--- src/rtl/decoder.sv ---
// decoder: combinational MIPS instruction decoder with a sticky illegal-instruction flag.
// Unrecognised encodings drive only `illegal`; every other output stays at its zero default.
module decoder (
    input  logic        clk,
    input  logic        reset,
    input  logic [31:0] Instr,
    output logic        lb,
    output logic        lbu,
    output logic        lh,
    output logic        lhu,
    output logic        lw,
    output logic        sb,
    output logic        sh,
    output logic        sw,
    output logic        DMWE,
    output logic        RFWE,
    output logic [1:0]  A3Sel,
    output logic [1:0]  WDSel,
    output logic        ALUSrcB,
    output logic [1:0]  EXTOp,
    output logic [3:0]  ALUOp,
    output logic [2:0]  BrType,
    output logic        j,
    output logic        jal,
    output logic        jr,
    output logic        jalr,
    output logic [3:0]  MDUOp,
    output logic        illegal,
    output logic        illegal_seen
);
    logic [5:0] w_op, w_funct;
    logic [4:0] w_rt, w_rd, w_dst;
    logic       w_wr, w_unused;
    logic       r_illegal_seen;

    assign w_op     = Instr[31:26];
    assign w_rt     = Instr[20:16];
    assign w_rd     = Instr[15:11];
    assign w_funct  = Instr[5:0];
    assign w_unused = ^{Instr[25:21], Instr[10:6]};

    always_comb begin
        {lb, lbu, lh, lhu, lw, sb, sh, sw} = '0;
        {j, jal, jr, jalr, illegal, ALUSrcB, w_wr} = '0;
        A3Sel  = 2'b00;
        WDSel  = 2'b00;
        EXTOp  = 2'b00;
        ALUOp  = 4'd0;
        BrType = 3'd0;
        MDUOp  = 4'd0;
        case (w_op)
            6'b000000: begin
                A3Sel = 2'b01;
                w_wr  = 1'b1;
                case (w_funct)
                    6'b100000, 6'b100001: ALUOp = 4'd0;
                    6'b100010, 6'b100011: ALUOp = 4'd1;
                    6'b100100: ALUOp = 4'd2;
                    6'b100101: ALUOp = 4'd3;
                    6'b100110: ALUOp = 4'd4;
                    6'b100111: ALUOp = 4'd5;
                    6'b101010: ALUOp = 4'd6;
                    6'b101011: ALUOp = 4'd7;
                    6'b000000: ALUOp = 4'd8;
                    6'b000010: ALUOp = 4'd9;
                    6'b000011: ALUOp = 4'd10;
                    6'b000100: ALUOp = 4'd11;
                    6'b000110: ALUOp = 4'd12;
                    6'b000111: ALUOp = 4'd13;
                    6'b001000: begin jr = 1'b1; A3Sel = 2'b00; w_wr = 1'b0; end
                    6'b001001: begin jalr = 1'b1; WDSel = 2'b10; end
                    6'b010000: begin MDUOp = 4'd7; WDSel = 2'b11; end
                    6'b010010: begin MDUOp = 4'd8; WDSel = 2'b11; end
                    6'b010001: begin MDUOp = 4'd5; A3Sel = 2'b00; w_wr = 1'b0; end
                    6'b010011: begin MDUOp = 4'd6; A3Sel = 2'b00; w_wr = 1'b0; end
                    // mult, multu, div, divu map to MDUOp 1..4 in funct order
                    6'b011000, 6'b011001, 6'b011010, 6'b011011: begin
                        MDUOp = 4'd1 + {2'b00, w_funct[1:0]};
                        A3Sel = 2'b00;
                        w_wr  = 1'b0;
                    end
                    default: begin illegal = 1'b1; A3Sel = 2'b00; w_wr = 1'b0; end
                endcase
            end
            6'b000001: begin
                case (w_rt)
                    5'd0:    BrType = 3'd5;
                    5'd1:    BrType = 3'd6;
                    default: illegal = 1'b1;
                endcase
            end
            6'b000100: BrType = 3'd1;
            6'b000101: BrType = 3'd2;
            6'b000110: BrType = 3'd3;
            6'b000111: BrType = 3'd4;
            6'b001000, 6'b001001, 6'b001010, 6'b001011,
            6'b001100, 6'b001101, 6'b001110, 6'b001111: begin
                w_wr    = 1'b1;
                ALUSrcB = 1'b1;
                EXTOp   = (w_op[2:0] == 3'b111) ? 2'b10 : w_op[2] ? 2'b00 : 2'b01;
                ALUOp   = w_op[2] ? ((w_op[1:0] == 2'b00) ? 4'd2 : (w_op[1:0] == 2'b10) ? 4'd4 : 4'd3)
                                  : (w_op[1] ? {3'b011, w_op[0]} : 4'd0);
            end
            6'b100000, 6'b100001, 6'b100011, 6'b100100, 6'b100101: begin
                lb      = (w_op == 6'b100000);
                lh      = (w_op == 6'b100001);
                lw      = (w_op == 6'b100011);
                lbu     = (w_op == 6'b100100);
                lhu     = (w_op == 6'b100101);
                w_wr    = 1'b1;
                ALUSrcB = 1'b1;
                EXTOp   = 2'b01;
                WDSel   = 2'b01;
            end
            6'b101000, 6'b101001, 6'b101011: begin
                sb      = (w_op == 6'b101000);
                sh      = (w_op == 6'b101001);
                sw      = (w_op == 6'b101011);
                ALUSrcB = 1'b1;
                EXTOp   = 2'b01;
            end
            6'b000010: j = 1'b1;
            6'b000011: begin jal = 1'b1; w_wr = 1'b1; A3Sel = 2'b10; WDSel = 2'b10; end
            default: illegal = 1'b1;
        endcase
    end

    // Writes to $0 are suppressed so nop and friends never touch the register file.
    assign w_dst = (A3Sel == 2'b01) ? w_rd : (A3Sel == 2'b10) ? 5'd31 : w_rt;
    assign RFWE  = w_wr & (|w_dst);
    assign DMWE  = sb | sh | sw;

    always_ff @(posedge clk) begin
        if (reset)
            r_illegal_seen <= 1'b0;
        else if (illegal)
            r_illegal_seen <= 1'b1;
    end

    assign illegal_seen = r_illegal_seen;
endmodule

--- config.mk ---
export PLATFORM = asap7
export DESIGN_NAME = decoder
export DESIGN_NICKNAME = d
export VERILOG_FILES = /design/src/rtl/decoder.sv
export SDC_FILE = /design/constraint.sdc
export NUM_CORES = 1
export LEC_CHECK = 0
export BUFFER_PORTS_ARGS = -buffer_cell BUFx4_ASAP7_75t_R
export CORE_MARGIN = 2
export CORE_UTILIZATION = 46
export CORNER = TC
export CTS_BUF_LIST = BUFx8_ASAP7_75t_R
export DETAILED_ROUTE_END_ITERATION = 7
export HOLD_SLACK_MARGIN = 8.0
export MAX_ROUTING_LAYER = M5
export PLACE_DENSITY = 0.87
export SYNTH_ARGS = -nofsm -noshare
export SYNTH_HDL_FRONTEND = slang
export SYNTH_SLANG_ARGS = --single-unit
--- constraint.sdc ---
# times in ps, capacitances in fF
create_clock -name clk -period 350 [get_ports clk]
set_input_delay 70 -clock clk [delete_from_list [all_inputs] [get_ports clk]]
set_output_delay 70 -clock clk [all_outputs]
set_load 10 [all_outputs]
--- asap7_excerpts/config.mk ---
# From asap7/config.mk (excerpt)
# A value set with ?= is a default, which the design's own settings replace.
export DONT_USE_CELLS          = *x1p*_ASAP7* *xp*_ASAP7*
export DONT_USE_CELLS          += SDF* ICG*
export IO_PLACER_H             ?= M4
export IO_PLACER_V             ?= M5
export PLACE_DENSITY ?= 0.60
export MIN_ROUTING_LAYER       ?= M2
export MIN_CLK_ROUTING_LAYER   ?= M4
export MAX_ROUTING_LAYER       ?= M7
--- asap7_excerpts/tech.lef ---
# From asap7/lef/asap7_tech_1x_201209.lef (excerpt)
LAYER M1
  TYPE ROUTING ;
  DIRECTION VERTICAL ;
  PITCH 0.036 ;
  WIDTH 0.018 ;
END M1
LAYER M2
  TYPE ROUTING ;
  DIRECTION HORIZONTAL ;
  WIDTH 0.018 ;
  PITCH 0.045 0.036 ;
END M2
LAYER M3
  TYPE ROUTING ;
  DIRECTION VERTICAL ;
  PITCH 0.036 ;
  WIDTH 0.018 ;
END M3
LAYER M4
  TYPE ROUTING ;
  DIRECTION HORIZONTAL ;
  PITCH 0.048 ;
  WIDTH 0.024 ;
END M4
LAYER M5
  TYPE ROUTING ;
  DIRECTION VERTICAL ;
  PITCH 0.048 ;
  WIDTH 0.024 ;
END M5
LAYER M6
  TYPE ROUTING ;
  DIRECTION HORIZONTAL ;
  PITCH 0.064 ;
  WIDTH 0.032 ;
END M6
LAYER M7
  TYPE ROUTING ;
  DIRECTION VERTICAL ;
  PITCH 0.064 ;
  WIDTH 0.032 ;
  TYPE ROUTING ;
  DIRECTION VERTICAL ;
END M7
# From asap7/lef/asap7sc7p5t_28_R_1x_220121a.lef (excerpt)
SITE asap7sc7p5t
  CLASS CORE ;
  SIZE 0.054 BY 0.270 ;
END asap7sc7p5t
--- asap7_excerpts/setRC.tcl ---
# From asap7/setRC.tcl (excerpt)
# kohm/um and fF/um, for estimates until the routed wires are extracted.
set_layer_rc -layer M2 -resistance 4.62311E-02 -capacitance 1.84542E-01
set_layer_rc -layer M3 -resistance 3.63251E-02 -capacitance 1.53955E-01
set_layer_rc -layer M4 -resistance 2.03083E-02 -capacitance 1.89434E-01
set_layer_rc -layer M5 -resistance 1.93005E-02 -capacitance 1.71593E-01
set_layer_rc -layer M6 -resistance 1.18619E-02 -capacitance 1.76146E-01
set_layer_rc -layer M7 -resistance 1.25311E-02 -capacitance 1.47030E-01
set_wire_rc -signal -resistance 3.23151E-02 -capacitance 1.73323E-01
set_wire_rc -clock -resistance 5.13971E-02 -capacitance 1.44549E-01
--- asap7_excerpts/cells.lib ---
/* An excerpt, not the whole library; the values are those that the flow read. Cells: for some kinds
   of gate, the type with the most total area after synthesis of the first run. Some cells of the
   worst setup path after synthesis of the first run are included. Some of that path's arcs have
   their delay table, with only the index points near the path's slews and loads. Units and nominal
   conditions, the same in each file, are given once. Other cells, attributes and tables are
   omitted. */
/* asap7/lib/NLDM/asap7sc7p5t_AO_RVT_TT_nldm_211120.lib.gz */
library (asap7sc7p5t_AO_RVT_TT_nldm_211120) {
  delay_model : table_lookup;
  capacitive_load_unit (1,ff);
  leakage_power_unit : "1pW";
  time_unit : "1ps";
  voltage_unit : "1V";
  nom_temperature : 25;
  nom_voltage : 0.7;
  operating_conditions (PVT_0P7V_25C) {
    process : 1;
    temperature : 25;
    voltage : 0.7;
  }
  lu_table_template (delay_template_7x7_x1) {
    variable_1 : input_net_transition;
    variable_2 : total_output_net_capacitance;
  }
  cell (AO21x1_ASAP7_75t_R) {
    area : 0.08748;
    leakage_power () {
      value : 121.333;
    }
    pin (Y) {
      direction : output;
      function : "(A1 * A2) + (B)";
      max_capacitance : 46.08;
    }
    pin (A1) {
      direction : input;
      capacitance : 0.556025;
      rise_capacitance : 0.556025;
      fall_capacitance : 0.547479;
    }
    pin (A2) {
      direction : input;
      capacitance : 0.57002;
      rise_capacitance : 0.57002;
      fall_capacitance : 0.56961;
    }
    pin (B) {
      direction : input;
      capacitance : 0.570737;
      rise_capacitance : 0.56451;
      fall_capacitance : 0.570737;
    }
  }
  cell (AO21x2_ASAP7_75t_R) {
    area : 0.10206;
    pin (Y) {
      direction : output;
      function : "(A1 * A2) + (B)";
      max_capacitance : 92.16;
      timing () {
        related_pin : "A1";
        timing_sense : positive_unate;
        timing_type : combinational;
        cell_rise (delay_template_7x7_x1) {
          index_1 ("40, 80, 160");
          index_2 ("2.88, 5.76, 11.52");
          values ( \
            "31.2099, 37.6147, 49.3877", \
            "36.9999, 43.4641, 55.2913", \
            "44.9927, 51.6106, 63.5778" \
          );
        }
      }
    }
    pin (A1) {
      direction : input;
      capacitance : 0.556339;
      rise_capacitance : 0.556339;
      fall_capacitance : 0.548766;
    }
    pin (A2) {
      direction : input;
      capacitance : 0.5718;
      rise_capacitance : 0.5718;
      fall_capacitance : 0.571398;
    }
    pin (B) {
      direction : input;
      capacitance : 0.572446;
      rise_capacitance : 0.565206;
      fall_capacitance : 0.572446;
    }
  }
}
/* asap7/lib/NLDM/asap7sc7p5t_INVBUF_RVT_TT_nldm_220122.lib.gz */
library (asap7sc7p5t_INVBUF_RVT_TT_nldm_211120) {
  lu_table_template (delay_template_7x7_x1) {
    variable_1 : input_net_transition;
    variable_2 : total_output_net_capacitance;
  }
  cell (BUFx6f_ASAP7_75t_R) {
    area : 0.1458;
    pin (Y) {
      direction : output;
      function : "A";
      max_capacitance : 184.32;
      timing () {
        related_pin : "A";
        timing_sense : positive_unate;
        timing_type : combinational;
        cell_fall (delay_template_7x7_x1) {
          index_1 ("5, 10, 20");
          index_2 ("5.76, 11.52");
          values ( \
            "18.1043, 21.8641", \
            "19.9362, 23.7036", \
            "23.4789, 27.2467" \
          );
        }
      }
    }
    pin (A) {
      direction : input;
      capacitance : 1.20287;
      rise_capacitance : 1.20169;
      fall_capacitance : 1.20287;
    }
  }
}
/* asap7/lib/NLDM/asap7sc7p5t_OA_RVT_TT_nldm_211120.lib.gz */
library (asap7sc7p5t_OA_RVT_TT_nldm_211120) {
  lu_table_template (delay_template_7x7_x1) {
    variable_1 : input_net_transition;
    variable_2 : total_output_net_capacitance;
  }
  cell (OA21x2_ASAP7_75t_R) {
    area : 0.10206;
    leakage_power () {
      value : 177.822;
    }
    pin (Y) {
      direction : output;
      function : "(A1 * B) + (A2 * B)";
      max_capacitance : 92.16;
      timing () {
        related_pin : "A2";
        timing_sense : positive_unate;
        timing_type : combinational;
        cell_fall (delay_template_7x7_x1) {
          index_1 ("10, 20");
          index_2 ("1.44, 2.88");
          values ( \
            "25.1128, 28.5773", \
            "28.2634, 31.7266" \
          );
        }
      }
    }
    pin (A1) {
      direction : input;
      capacitance : 0.554684;
      rise_capacitance : 0.547145;
      fall_capacitance : 0.554684;
    }
    pin (A2) {
      direction : input;
      capacitance : 0.584891;
      rise_capacitance : 0.583924;
      fall_capacitance : 0.584891;
    }
    pin (B) {
      direction : input;
      capacitance : 0.572654;
      rise_capacitance : 0.572654;
      fall_capacitance : 0.565111;
    }
  }
}
/* asap7/lib/NLDM/asap7sc7p5t_SIMPLE_RVT_TT_nldm_211120.lib.gz */
library (asap7sc7p5t_SIMPLE_RVT_TT_nldm_211120) {
  lu_table_template (delay_template_7x7_x1) {
    variable_1 : input_net_transition;
    variable_2 : total_output_net_capacitance;
  }
  cell (AND4x1_ASAP7_75t_R) {
    area : 0.10206;
    leakage_power () {
      value : 92.1278;
    }
    pin (Y) {
      direction : output;
      function : "(A * B * C * D)";
      max_capacitance : 46.08;
    }
    pin (A) {
      direction : input;
      capacitance : 0.59462;
      rise_capacitance : 0.593463;
      fall_capacitance : 0.59462;
    }
    pin (B) {
      direction : input;
      capacitance : 0.552521;
      rise_capacitance : 0.552521;
      fall_capacitance : 0.541169;
    }
    pin (C) {
      direction : input;
      capacitance : 0.549304;
      rise_capacitance : 0.549304;
      fall_capacitance : 0.53609;
    }
    pin (D) {
      direction : input;
      capacitance : 0.567779;
      rise_capacitance : 0.567779;
      fall_capacitance : 0.554802;
    }
  }
  cell (NAND2x1_ASAP7_75t_R) {
    area : 0.08748;
    leakage_power () {
      value : 91.2355;
    }
    pin (Y) {
      direction : output;
      function : "(!A) + (!B)";
      max_capacitance : 46.08;
    }
    pin (A) {
      direction : input;
      capacitance : 0.990183;
      rise_capacitance : 0.990183;
      fall_capacitance : 0.953971;
    }
    pin (B) {
      direction : input;
      capacitance : 0.990331;
      rise_capacitance : 0.988843;
      fall_capacitance : 0.990331;
    }
  }
  cell (NOR2x1_ASAP7_75t_R) {
    area : 0.08748;
    leakage_power () {
      value : 82.0628;
    }
    pin (Y) {
      direction : output;
      function : "(!A * !B)";
      max_capacitance : 46.08;
    }
    pin (A) {
      direction : input;
      capacitance : 1.00136;
      rise_capacitance : 0.963743;
      fall_capacitance : 1.00136;
    }
    pin (B) {
      direction : input;
      capacitance : 1.01718;
      rise_capacitance : 1.01718;
      fall_capacitance : 1.01471;
    }
  }
  cell (NOR2x2_ASAP7_75t_R) {
    area : 0.1458;
    pin (Y) {
      direction : output;
      function : "(!A * !B)";
      max_capacitance : 92.16;
      timing () {
        related_pin : "B";
        timing_sense : negative_unate;
        timing_type : combinational;
        cell_rise (delay_template_7x7_x1) {
          index_1 ("5, 10, 20, 40");
          index_2 ("5.76, 11.52, 23.04");
          values ( \
            "17.0118, 28.2723, 50.7796", \
            "18.6496, 29.9308, 52.5435", \
            "21.7877, 33.1574, 55.6265", \
            "27.949, 39.6375, 62.1807" \
          );
        }
      }
    }
    pin (A) {
      direction : input;
      capacitance : 1.93079;
      rise_capacitance : 1.86264;
      fall_capacitance : 1.93079;
    }
    pin (B) {
      direction : input;
      capacitance : 2.05083;
      rise_capacitance : 2.05083;
      fall_capacitance : 2.04352;
    }
  }
  cell (OR4x1_ASAP7_75t_R) {
    area : 0.10206;
    pin (Y) {
      direction : output;
      function : "(A) + (B) + (C) + (D)";
      max_capacitance : 46.08;
      timing () {
        related_pin : "D";
        timing_sense : positive_unate;
        timing_type : combinational;
        cell_fall (delay_template_7x7_x1) {
          index_1 ("10, 20");
          index_2 ("0.72, 1.44");
          values ( \
            "37.6846, 41.7428", \
            "39.549, 43.6281" \
          );
        }
      }
    }
    pin (A) {
      direction : input;
      capacitance : 0.596175;
      rise_capacitance : 0.596175;
      fall_capacitance : 0.592498;
    }
    pin (B) {
      direction : input;
      capacitance : 0.551855;
      rise_capacitance : 0.541074;
      fall_capacitance : 0.551855;
    }
    pin (C) {
      direction : input;
      capacitance : 0.547777;
      rise_capacitance : 0.537029;
      fall_capacitance : 0.547777;
    }
    pin (D) {
      direction : input;
      capacitance : 0.567232;
      rise_capacitance : 0.554792;
      fall_capacitance : 0.567232;
    }
  }
}
* Word level (Yosys, flattened, before mapping)
Index checks and enable logic that the tools add are counted.
W data, S select, Z words.
** Storage, ports and cells
- Bits in registers :: 1
- Bits in latches :: 0
- Memory bits (writable) :: 0
- Memory bits (read-only) :: 0
- Input port bits :: 34
- Output and inout bits :: 34
- Logic and storage cells :: 115
- Memories kept :: 0
** Operators by class
- $add $sub $neg :: 1
- Multipliers :: 0
- Divide/modulo/power cells :: 0
- $lt $le $gt $ge :: 0
- Equal/unequal tests :: 53
- Shift-type cells :: 0
- Muxes and demuxes :: 39
- Bitwise operators :: 3
- Reductions and logical operators :: 18
** Operators with widths (count)
- $eq A6 B6 Y1 const B :: 18
- $eq A6 B4 Y1 const B :: 10
- $pmux W4 S13 :: 1
- $eq A6 B5 Y1 const B :: 8
- $eq A6 B3 Y1 const B :: 7
- $reduce_or A26 Y1 :: 1
- $eq A6 B2 Y1 const B :: 4
- $reduce_or A22 Y1 :: 1
- $mux W1 :: 20
- $pmux W4 S5 :: 1
- $reduce_or A19 Y1 :: 1
- $reduce_or A16 Y1 :: 1
- $reduce_or A8 Y1 :: 2
- $pmux W3 S5 :: 1
- $reduce_or A14 Y1 :: 1
- $logic_not A6 Y1 :: 2
- $mux W3 :: 4
- $pmux W2 S2 :: 3
- $mux W5 :: 2
- $reduce_or A5 Y1 :: 2
- $pmux W4 S2 :: 1
- $eq A6 B1 Y1 const B :: 1
- $pmux W2 S3 :: 1
- $pmux W3 S2 :: 1
- 16 further kinds :: 20

* Longest topological paths before layout
Gate-level depths: netlist of the first run.
- Depth after elaboration :: 9
- Gate-level depth with buffers :: 7

* Worst setup path before layout of the first run
Ideal clock, no wire load.
- Kind :: input to output
- Start :: input port Instr[5]
- End :: output port RFWE
- Data arrival time :: 287.7 ps
- Data required time :: 280.0 ps
- Slack :: -7.7 ps
- Stages :: 7
- Buffers on the path :: 1
- Path through :: BUFx6f -> OR2x2 -> OR4x1 -> OA211x2 -> OA21x2 -> NOR2x2 -> AO21x2
** Between the ends
- Longest elaborated chain between the ends :: 9
- Elaborated cells on any way between the ends :: 30
- Classes of those cells :: 20 x eq/ne; 6 x mux; 1 x bitwise; 3 x reduce/logical
** RTL lines
- from (decl) :: line 6 : input logic [31:0] Instr,
- $eq A6 B5 Y1 (tied with other cells) :: line 55 : case (w_funct)
- $reduce_or A19 Y1 (no line) *
- $mux W1 * :: line 55
- $pmux W2 S2 * :: line 51 : case (w_op)
- via A3Sel[0] :: line 17 : output logic [1:0] A3Sel,
- $eq A2 B2 Y1 :: line 129 : assign w_dst = (A3Sel == 2'b01) ? w_rd : (A3Sel == 2'b10) ? 5'd31 : w_rt;
- $mux W5 :: line 129
- $mux W5 * :: line 129
- $reduce_or A5 Y1 * :: line 130 : assign RFWE = w_wr & (|w_dst);
- $and A1 B1 Y1 * :: line 130
- to (decl) :: line 16 : output logic RFWE,
The timed path passes the listed nets; every way through them passes the cells marked *.

* Final worst setup path of the first run
- Start :: input port Instr[5]
- End :: output port WDSel[1]
** Between the ends
- Longest elaborated chain between the ends :: 4
- Elaborated cells on any way between the ends :: 6
- Classes of those cells :: 3 x eq/ne; 2 x mux; 1 x reduce/logical
** RTL lines
- $eq A6 B5 Y1 :: line 55
- $reduce_or A2 Y1 (no line)
- $pmux W2 S2 * :: line 55
- $pmux W2 S3 * :: line 51
- to (decl) :: line 18 : output logic [1:0] WDSel,
Every way passes the cells marked *; elsewhere a longest branch is shown, timed or not.

* Cells and area after synthesis of the first run, for the excerpt's cell types
** Cells by type
- AND4x1 :: count 11, area of all instances 1.123 µm²
- AO21x1 :: count 12, area of all instances 1.050 µm²
- NOR2x1 :: count 10, area of all instances 0.875 µm²
- OA21x2 :: count 8, area of all instances 0.816 µm²
- NAND2x1 :: count 9, area of all instances 0.787 µm²
- OR4x1 :: count 6, area of all instances 0.612 µm²
- BUFx6f :: count 3, area of all instances 0.437 µm²
- NOR2x2 :: count 1, area of all instances 0.146 µm²
- AO21x2 :: count 1, area of all instances 0.102 µm²
- other types (24) :: count 84, area of all instances 7.917 µm²
- all cells :: count 145, area of all instances 13.866 µm²

* Worst setup path after synthesis of the first run, arc by arc
Ideal clock, no wire load.
** Start of the path
- Kind :: input to output
- Input arrival :: 70.0 ps
** Arc by arc
- BUFx6f :: pins A -> Y, transitions fall -> fall, input slew 0.0 ps, output load 6.47 fF, arc delay 16.7 ps, output arrival 86.7 ps
- OR2x2 :: pins A -> Y, transitions fall -> fall, input slew 12.0 ps, output load 1.60 fF, arc delay 25.6 ps, output arrival 112.3 ps
- OR4x1 :: pins D -> Y, transitions fall -> fall, input slew 11.8 ps, output load 0.39 fF, arc delay 36.1 ps, output arrival 148.5 ps
- OA211x2 :: pins B -> Y, transitions fall -> fall, input slew 11.7 ps, output load 0.58 fF, arc delay 35.0 ps, output arrival 183.4 ps
- OA21x2 :: pins A2 -> Y, transitions fall -> fall, input slew 12.7 ps, output load 2.04 fF, arc delay 27.4 ps, output arrival 210.8 ps
- NOR2x2 :: pins B -> Y, transitions fall -> rise, input slew 13.4 ps, output load 10.56 fF, arc delay 29.1 ps, output arrival 240.0 ps
- AO21x2 :: pins A1 -> Y, transitions rise -> rise, input slew 50.0 ps, output load 10.00 fF, arc delay 47.8 ps, output arrival 287.7 ps
** At the end point
- Data arrival time :: 287.7 ps
- Data required time :: 280.0 ps
- Slack :: -7.7 ps

==> key figures, run 1 <==
Status
  – Run status: finished, final reports clean

Floorplanning
  – Number of top-level pins: 68
  – Placeable core area: between 20 and 30 um^2
  – Initial core utilization: roughly half
  – FP Rows: 19
  – DIE HEIGHT: 9.49 um
  – Die ar.: 90.1 um^2
  – Floorplan die width: around 9.5 um

Yosys
  – Post-synthesis share of cell area spent on xor and xnor gates: roughly 3.5%
  – FF+latch count, synth: 1
  – Area of the mapped netlist: 13.9 um^2
  – Sequential-to-total area share from yosys stat: under 10%
  – Post-Synthesis Mean Instance Area: 0.0956 um^2
  – Synthesized instance count: 145
  – Combinational family with the most area after synthesis: simple AND/OR/NAND/NOR gates
  – Most common flop cell mapped by yosys: DFFHQNx1_ASAP7_75t_R
  – Area fraction in compound gates after synthesis: just over 30%
  – Cell types with the highest counts after synthesis: 17 x INVx1_ASAP7_75t_R, 12 x AO21x1_ASAP7_75t_R, 11 x AND3x1_ASAP7_75t_R, 11 x AND4x1_ASAP7_75t_R, 10 x NOR2x1_ASAP7_75t_R
  – Yosys warning count: 1
  – Leading post-synthesis cells by cell area: AND4x1_ASAP7_75t_R 8.1%, AO21x1_ASAP7_75t_R 7.6%, AND3x1_ASAP7_75t_R 6.9%, NOR2x1_ASAP7_75t_R 6.3%, OA21x2_ASAP7_75t_R 5.9%
  – Cell with the most instances after synthesis: INVx1_ASAP7_75t_R
  – Synthesized-area fraction occupied by and/or/nand/nor cells: 47.8%
  – Async set or reset register ratio after synthesis: 0%
  – Number of distinct library cell variants in the gate-level netlist after synthesis: 33
  – Synth Net Count: ~180
  – Synth top area share: slightly above 8%
  – Dominant cell type by area after synthesis: AND4x1_ASAP7_75t_R
  – Adder-Cell Fraction of Synth Area: 0%

Power
  – Clock share of power: 0%
  – Combinational share of power: just over 90%
  – P_int: between 20 and 30 uW
  – Power density over cell area: around 2800 nW/um^2
  – Reported net switching power: about 30 uW
  – Switching part of the total: about half
  – Flop pwr share: under 10%
  – Reported leakage power: roughly 23 nW
  – Worst ir drop on vdd: between 1 and 1.5 mV

Timing
  – Highest achievable clock rate: approximately 2.9 GHz
  – Min cycle time layout: 344 ps
  – Clock Skew: 0 ps
  – Final worst-path cycle share: 98.4%
  – Rel. slew slack: slightly below 90%
  – Worst path setup slack after routing: 5.66 ps
  – Setup-violating endpoint count in the final report: 0
  – Transition at the pin with the smallest max-transition slack: between 40 and 50 ps
  – RSZ-0062 raised after global routing: no
  – Count of endpoints failing hold in the final timing report: 0
  – Number of max-slew violations in the final report: 0

Worst setup path
  – Req. time, crit path: about 280 ps
  – Reg2reg start: illegal_seen$_SDFFE_PP0P_
  – Reg2reg setup slack: between 200 and 300 ps
  – Start point of the critical path: Instr[5]
  – Critical Path End: WDSel[1]
  – Kind of capture point of the worst setup path: output pin
  – Number of cells on the worst reg-to-reg path: 2
  – Crit path launch type: input port
  – Worst flop-to-flop path endpoint: illegal_seen$_SDFFE_PP0P_
  – Crit path arrival time: around 270 ps
  – Worst-path maximum fanout: 8
  – Worst Path Class, Setup: input port to output pin

Global routing
  – Largest net degree at the start of global routing: 14
  – Total congestion overflow: 0
  – Global-route wire length before repair: between 600 and 700 um
  – All-Layer GR Usage: roughly 7.4%
  – Via count of the first global-routing pass: 1567

Finish
  – Area taken by flip-flops and latches: just under 0.3 um^2
  – Flip-flop count of the largest register, all copies and words added: 1
  – # nets final: ~240
  – Area Overhead vs Synth: 53.9%
  – Count of filler cells inserted in the layout: around 170
  – Utilization of the core after routing: 77.1%
  – Area of combinational cells with multiple inputs: 11.4 um^2
  – Antenna diode count: 0
  – Fraction of final layout cells sized beyond drive strength 1: 52.4%
  – Summed area of non-filler cells in the final layout: between 20 and 25 um^2

Route
  – Wire length reported by the detailed router: about 450 um
  – Post-detailed-route wirelength per cell: between 1.5 and 2 um
  – Number of vias after detailed routing: 1618
  – First-pass DRT Iterations: 2
  – Iter 0 DRT Violations: 25
  – Remaining antenna violation count after routing: 0
  – Number of DRC violations after detailed routing: 0
  – Via-per-instance ratio: 6.58

Clock tree
  – Clock-pin transition on the worst setup and hold timing paths: 0.2 ps
  – Clock latency of the later-clocked register in the worst-skew pair: ~0.050 ps

Place
  – Pre-CTS WS: -2.64 ps
  – IO buf count: 57
  – Placed wire-length estimate after detailed placement: roughly 400 um
  – Final Wtd Congestion: 0.585
  – Post-place instance area: around 21 um^2

Hold path
  – Class of the tightest hold or removal check: flop to flop

Run
  – Max-cap violation count: 0
## final cells by class
type	count	share of cell area (%)
flip-flops and latches	1	1.37
well taps	38	5.19
repair buffers	76	35.9
multi-input cells	112	53.6
inverters	19	4.03
## per-layer routing
metal	track usage [%]	vias up	routed length (um)
M3	12.6	121	212
M1	-	655	-
M6	-	0	0
M4	2.26	24	57
M7	-	-	0
M5	1.47	0	27
M2	10.8	818	152
## worst min-delay path by stage
stage / startpoint / end / slack, ps / cells past startpoint
6_report: illegal_seen$_SDFFE_PP0P_ / illegal_seen$_SDFFE_PP0P_ / 68 / 2
5_1_grt: illegal_seen$_SDFFE_PP0P_ / illegal_seen$_SDFFE_PP0P_ / 72 / 2
4_1_cts: illegal_seen$_SDFFE_PP0P_ / illegal_seen$_SDFFE_PP0P_ / 68 / 2
3_5_place_dp: illegal_seen$_SDFFE_PP0P_ / illegal_seen$_SDFFE_PP0P_ / 68 / 2
3_3_place_gp: illegal_seen$_SDFFE_PP0P_ / illegal_seen$_SDFFE_PP0P_ / 67 / 2
2_1_floorplan: reset / illegal_seen$_SDFFE_PP0P_ / 78 / 2
## metrics by stage
stage	std cells	total power, mW	setup TNS (ps)	hold slack [ps]
floorplan	145	0.0427	-4.43	77.9
global placement	246	0.0584	-1.25	67.4
detailed placement	246	0.0591	-2.64	67.8
CTS	246	0.0593	0	68.4
global route	246	0.0613	0	71.6
finish	246	0.0596	0	68.4
## critical path: stages
cell and delay (ps):
BUFx4_ASAP7_75t_R 23, BUFx3_ASAP7_75t_R 26, NOR2x1_ASAP7_75t_R 28, NAND2x1_ASAP7_75t_R 16
OR4x1_ASAP7_75t_R 39, AO21x1_ASAP7_75t_R 23, NAND2x1_ASAP7_75t_R 10, BUFx4_ASAP7_75t_R 36
## what timing repair did
action / CTS / global route
hold buffers: 0 / 0
resized for setup: 1 / 2
setup buffers: 0 / 0
gates cloned: 0 / 0
setup endpoints to repair: 1 / 2
## cells by family (layout without fill, tap and decap cells)
kind of cell,Yosys count,in the layout
AND/OR/NAND/NOR,69,69
AO/OA/AOI/OAI,40,40
buffers and inverters,32,95
XOR/XNOR,3,3
flip-flops,1,1
## cells in the final DEF, fill, tap and decap left out, drive strengths merged
cell type / n
AOI211: 1
NOR2: 11
OR2: 4
AND2: 7
AND4: 11
AO22: 1
BUF: 76
NAND2: 10
AOI21: 1
INV: 19
OAI21: 3
OR3: 4
AO221: 2
XNOR2: 2
AND5: 1
AO21: 13
AND3: 11
AO32: 5
OR5: 4
OA21: 8
DFFHQN: 1
OA211: 6
OR4: 6
XOR2: 1
## power by group through the flow
stage	Sequential, mW	Clock (mW)	Combinational [mW]
floorplan	0.00382	0	0.0389
global placement	0.00383	0	0.0545
detailed placement	0.00383	0	0.0553
CTS	0.00383	0	0.0555
global route	0.00385	0	0.0575
finish	0.00383	0	0.0558
No activity file was read; power rests on OpenSTA's default activity.
==> inputs of run 2 (changes only) <==
BUFFER_PORTS_ARGS = -buffer_cell BUFx2_ASAP7_75t_R   (was -buffer_cell BUFx4_ASAP7_75t_R)
==> run 2 against run 1 <==
Against the previous run: combinational power decreased by 6.8%; cell count increased by 0.81%; final area decreased by 6.8%; critical endpoint is now RFWE.
==> key figures, run 2 (same netlist as run 1, synthesis figures left out) <==
Power
  – Reported net switching power: 30.0 uW (-0.56%)
  – Worst ir drop on vdd: 1.45 mV (+10%)
  – Sum of internal, switching and leakage power: 55.8 uW (-6.4%)
  – Reported leakage power: 18.8 nW (-17%)
  – Combinational share of power: 93.1% (-0.5 points)
  – Flop pwr share: 6.9% (+0.5 points)
  – Clock share of power: 0% (unchanged)
  – P_int: 25.8 uW (-12%)
  – Switching part of the total: 53.8% (+3.2 points)
  – Power density over cell area: 2800 nW/um^2 (+0.43%)

Global routing
  – Routing usage on M2: 11.1% (+0.31 points)
  – Largest net degree at the start of global routing: 14 (unchanged)
  – Total congestion overflow: 0 (unchanged)
  – Fraction of M4 tracks used by global routing: 2.13% (-0.14 points)
  – Via count of the first global-routing pass: 1559 (-0.51%)
  – Global-route wire length before repair: 695 um (+0.58%)
  – Busiest layer in global routing: M3
  – M3 GRT Util: 11.7% (-0.86 points)
  – All-Layer GR Usage: 7.25% (-0.10 points)

Timing
  – RSZ-0062 raised after global routing: no
  – Highest achievable clock rate: 2.92 GHz (+0.40%)
  – Final-layout worst hold slack: 68.2 ps (-0.230 ps)
  – Transition at the pin with the smallest max-transition slack: 55.9 ps (+13.4 ps)
  – Number of max-slew violations in the final report: 0 (unchanged)
  – Setup-violating endpoint count in the final report: 0 (unchanged)
  – Clock Skew: 0 ps (unchanged)
  – Count of endpoints failing hold in the final timing report: 0 (unchanged)
  – Final worst-path cycle share: 98.0% (-0.39 points)
  – Setup TNS after final layout: 0 ps (unchanged)
  – Min cycle time layout: 343 ps (-1.36 ps)
  – Rel. slew slack: 82.5% (-4.2 points)

Clock tree
  – Clock-pin transition on the worst setup and hold timing paths: 0.2 ps (about the same)
  – Hold bufs inserted after CTS: 0 (unchanged)
  – Number of setup buffers added after CTS: 0 (unchanged)
  – Post_cts resized: 0 (-1)
  – Clock latency of the later-clocked register in the worst-skew pair: 0.05 ps (about the same)

Place
  – Number of instances in the placed design: 248 (+0.81%)
  – Placed wire-length estimate after detailed placement: 387 um (-2.9%)
  – Final Wtd Congestion: 0.572 (-2.3%)
  – IO buf count: 57 (unchanged)

Worst setup path
  – Req. time, crit path: 280 ps (about the same)
  – Worst-path maximum fanout: 2 (-6)
  – Crit path launch type: input port
  – Kind of capture point of the worst setup path: output pin
  – Delay contributed by the slowest stage of the critical path: 38 ps (about the same)
  – Slowest cell on the critical path: OA211x2_ASAP7_75t_R
  – Crit path arrival time: 273 ps (about the same)
  – Cells traversed along the worst timing path: BUFx2 -> OR2x2 -> OR4x1 -> OA211x2 -> OA21x2 -> NOR2x2 -> AO21x2 -> BUFx3
  – Worst Path Class, Setup: input port to output pin

Finish
  – Area Overhead vs Synth: 43.4%
  – Fraction of final layout cells sized beyond drive strength 1: 52.9% (+0.45 points)
  – Filler-free cell count of the finished design: 248 (+0.81%)
  – Count of filler cells inserted in the layout: 169 (+2.4%)
  – Commonest cells after routing, fill and taps aside: 55 x BUFx2_ASAP7_75t_R, 20 x BUFx3_ASAP7_75t_R, 17 x INVx1_ASAP7_75t_R
  – Flip-flop count of the largest register, all copies and words added: 1 (unchanged)
  – Most common library cell in the layout ignoring fill and taps: BUFx2_ASAP7_75t_R
  – # nets final: 246 (+0.82%)
  – Antenna diode count: 0 (unchanged)

Floorplanning
  – Number of top-level pins: 68 (unchanged)
  – DIE HEIGHT: 9.49 um (unchanged)
  – Die ar.: 90.1 um^2 (unchanged)
  – Floorplan die width: 9.49 um (unchanged)
  – Initial core utilization: 50.1% (unchanged)
  – Placeable core area: 27.7 um^2 (unchanged)
  – FP Rows: 19 (unchanged)

Route
  – Wire length reported by the detailed router: 436 um (-2.9%)
  – Via-per-instance ratio: 6.46 (-1.8%)
  – Post-detailed-route wirelength per cell: 1.76 um (-3.7%)
  – First-pass DRT Iterations: 4 (+2)
  – Number of vias after detailed routing: 1602 (-0.99%)
  – Remaining antenna violation count after routing: 0 (unchanged)
  – Iter 0 DRT Violations: 23 (-8.0%)
  – Number of DRC violations after detailed routing: 0 (unchanged)

Run
  – Max-cap violation count: 0 (unchanged)

Hold path
  – Class of the tightest hold or removal check: flop to flop

Status
  – Run status: finished, final reports clean
==> run 2: changes by cell type in the layout (fill, tap and decap cells not counted) <==
cell,delta
BUFx2_ASAP7_75t_R,+55
BUFx4_ASAP7_75t_R,-55
BUFx3_ASAP7_75t_R,+3
BUFx4f_ASAP7_75t_R,-1
==> run 2: worst paths after layout <==
| kind | startpoint | end | slack, ps | cells after the start |
|---|---|---|---|---|
| worst max-delay path | Instr[2] | RFWE | 7 | 8 |
| worst min register to register | illegal_seen$_SDFFE_PP0P_ | illegal_seen$_SDFFE_PP0P_ | 68 | 2 |
| worst max register to register | illegal_seen$_SDFFE_PP0P_ | illegal_seen$_SDFFE_PP0P_ | 252 | 2 |
| worst min-delay path | illegal_seen$_SDFFE_PP0P_ | illegal_seen$_SDFFE_PP0P_ | 68 | 2 |
==> run 2: cell type report <==
class / count / area [um^2] / share of cell area [%]
flip-flops and latches: 1 / 0.292 / 1.47
well taps: 38 / 1.11 / 5.57
repair buffers: 78 / 6.20 / 31.2
multi-input cells: 112 / 11.4 / 57.5
inverters: 19 / 0.860 / 4.33
==> run 2: routing by layer <==
| layer | vias up | routed length, um |
|---|---|---|
| M1 | 659 | - |
| M2 | 809 | 150 |
| M3 | 110 | 202 |
| M4 | 24 | 53 |
| M5 | 0 | 28 |
| M6 | 0 | 0 |
| M7 | - | 0 |
==> run 2: power by group through the flow <==
stage	Combinational [mW]	Clock (mW)	Sequential [mW]
floorplan	0.0389	0	0.00382
global placement	0.0510	0	0.00383
global route	0.0539	0	0.00384
finish	0.0520	0	0.00382
CTS	0.0519	0	0.00382
detailed placement	0.0518	0	0.00382
==> run 2: stage by stage <==
stage	setup slack, ps	cell area (um^2)	utilization (%)
6_report	7.02	19.9	71.8
5_1_grt	2.72	19.9	71.8
4_1_cts	0.505	19.9	71.7
3_5_place_dp	0.878	19.9	71.7
3_3_place_gp	3.16	19.9	71.7
2_1_floorplan	-4.43	14.1	-
==> run 2: worst max-delay path: cells and delay by family <==
family                 cells  cell delay (ps)
AO/OA/AOI/OAI              3               86
buffers and inverters      2               45
AND/OR/NAND/NOR            3               69
==> inputs of run 3 (changes only) <==
CORE_ASPECT_RATIO = 0.6   (was not set)
==> run 3 against run 2 <==
Against the previous run: setup slack improved by 0.22 ps; global-route usage decreased by 0.28 points; clock skew unchanged; combinational power about the same.
==> key figures, run 3 (same netlist as run 1, synthesis figures left out) <==
Status
  – Run status: finished, final reports clean

Hold path
  – Class of the tightest hold or removal check: flop to flop
  – Worst Hold Endpoint: illegal_seen$_SDFFE_PP0P_
  – HP Start: illegal_seen$_SDFFE_PP0P_
  – Hold Path Cell Cnt: 2 (unchanged)

Clock tree
  – Clock-pin transition on the worst setup and hold timing paths: 0.4 ps (about the same)
  – Number of setup buffers added after CTS: 0 (unchanged)
  – Post_cts resized: 0 (unchanged)
  – Hold bufs inserted after CTS: 0 (unchanged)
  – Clock latency of the later-clocked register in the worst-skew pair: 0.1 ps (about the same)

Timing
  – Clock Skew: 0 ps (unchanged)
  – Final worst-path cycle share: 97.9% (about the same)
  – Highest achievable clock rate: 2.92 GHz (about the same)
  – Setup-violating endpoint count in the final report: 0 (unchanged)
  – Count of endpoints failing hold in the final timing report: 0 (unchanged)
  – Transition at the pin with the smallest max-transition slack: 56.3 ps (+0.358 ps)
  – Rel. slew slack: 82.4% (-0.11 points)
  – Setup TNS after final layout: 0 ps (unchanged)
  – Number of max-slew violations in the final report: 0 (unchanged)
  – Min cycle time layout: 343 ps (-0.219 ps)
  – RSZ-0062 raised after global routing: no

Worst setup path
  – Number of cells on the worst reg-to-reg path: 2 (unchanged)
  – Worst-path maximum fanout: 8 (+6)
  – Req. time, crit path: 280 ps (about the same)
  – Crit path arrival time: 273 ps (about the same)
  – Crit path launch type: input port
  – Kind of capture point of the worst setup path: output pin
  – Worst Path Class, Setup: input port to output pin
  – Reg2reg setup slack: 251 ps (about the same)
  – Worst flop-to-flop path endpoint: illegal_seen$_SDFFE_PP0P_
  – Reg2reg start: illegal_seen$_SDFFE_PP0P_

Floorplanning
  – Initial core utilization: 48.8% (-1.3 points)
  – Number of top-level pins: 68 (unchanged)
  – Die ar.: 91.5 um^2 (+1.6%)
  – DIE HEIGHT: 8.25 um (-13%)
  – FP Rows: 15 (-4)
  – Placeable core area: 28.4 um^2 (+2.6%)
  – Floorplan die width: 11.1 um (+17%)

Finish
  – Flip-flop count of the largest register, all copies and words added: 1 (unchanged)
  – Most common library cell in the layout ignoring fill and taps: BUFx2_ASAP7_75t_R
  – Fraction of final layout cells sized beyond drive strength 1: 53.3% (+0.48 points)
  – Summed area of non-filler cells in the final layout: 19.7 um^2 (-1.2%)
  – Antenna diode count: 0 (unchanged)
  – Area Overhead vs Synth: 41.7%
  – Commonest cells after routing, fill and taps aside: 55 x BUFx2_ASAP7_75t_R, 21 x BUFx3_ASAP7_75t_R, 17 x INVx1_ASAP7_75t_R
  – # nets final: 246 (unchanged)

Route
  – Post-detailed-route wirelength per cell: 1.82 um (+3.3%)
  – Iter 0 DRT Violations: 25 (+8.7%)
  – Wire length reported by the detailed router: 436 um (unchanged)
  – Number of DRC violations after detailed routing: 0 (unchanged)
  – Remaining antenna violation count after routing: 0 (unchanged)
  – Number of vias after detailed routing: 1652 (+3.1%)
  – First-pass DRT Iterations: 2 (-2)
  – Via-per-instance ratio: 6.88 (+6.6%)

Global routing
  – Largest net degree at the start of global routing: 14 (unchanged)
  – All-Layer GR Usage: 6.97% (-0.28 points)
  – Via count of the first global-routing pass: 1409 (-9.6%)
  – M3 GRT Util: 8.97% (-2.8 points)
  – Global-route wire length before repair: 668 um (-3.9%)
  – Total congestion overflow: 0 (unchanged)
  – Busiest layer in global routing: M2
  – Routing usage on M2: 12.9% (+1.8 points)
  – Fraction of M4 tracks used by global routing: 1.23% (-0.90 points)

Place
  – Post-place instance area: 19.6 um^2 (-1.5%)
  – IO buf count: 57 (unchanged)
  – Final Wtd Congestion: 0.603 (+5.5%)
  – Placed wire-length estimate after detailed placement: 385 um (-0.54%)

Run
  – Max-cap violation count: 0 (unchanged)

Power
  – Worst ir drop on vdd: 0.507 mV (-65%)
  – Sum of internal, switching and leakage power: 56.0 uW (+0.38%)
  – Reported leakage power: 18.8 nW (-0.41%)
  – Power density over cell area: 2850 nW/um^2 (+1.6%)
run 3: cell count changes in the layout (fill, tap and decap cells not counted):
cell                delta
BUFx3_ASAP7_75t_R      +1
BUFx6f_ASAP7_75t_R     -1
NOR2x1_ASAP7_75t_R     -1
NOR2x2_ASAP7_75t_R     +1
run 3: worst max path at each step:
stage	from	to	cells after the start
4_1_cts	Instr[1]	RFWE	8
3_3_place_gp	Instr[1]	RFWE	8
3_5_place_dp	Instr[1]	RFWE	8
6_report	Instr[2]	ALUOp[0]	9
2_1_floorplan	Instr[5]	RFWE	7
5_1_grt	Instr[2]	ALUOp[0]	9
run 3: area by class of cell:
cell class                      instances  area (um^2)
Multi-Input combinational cell        112         11.5
Inverter                               19        0.860
Timing Repair Buffer                   78         6.14
Sequential cell                         1        0.292
Fill cell                             156         8.78
Tap cell                               30        0.875
run 3: stage by stage:
step	util, %	hold slack (ps)	instances	setup slack [ps]
CTS	68.8	69.2	240	0.457
detailed placement	68.8	68.6	240	0.473
global placement	68.8	67.8	240	1.23
floorplan	-	77.9	145	-4.43
global route	69.1	70.6	240	1.27
finish	69.1	68.9	240	7.24
run 3: worst max-delay path, cell delays in order:
cell and delay (ps):
BUFx2_ASAP7_75t_R 15, BUFx3_ASAP7_75t_R 25, INVx1_ASAP7_75t_R 13, AND2x2_ASAP7_75t_R 24, OA21x2_ASAP7_75t_R 24, AO21x1_ASAP7_75t_R 22, AO21x1_ASAP7_75t_R 19, AO32x1_ASAP7_75t_R 30
BUFx3_ASAP7_75t_R 30
run 3: power by group:
| group | internal, mW | total, mW | switching, mW |
|---|---|---|---|
| registers | 0.00375 | 0.00383 | 0.0000800 |
| logic | 0.0219 | 0.0522 | 0.0302 |
| clock network | 0 | 0 | 0 |
run 3: per-layer routing:
metal  up-vias  routed length (um)
M6           0                   0
M4          38                  55
M7           -                   0
M5           0                  49
M2         813                 165
M3         142                 166
M1         659                   -
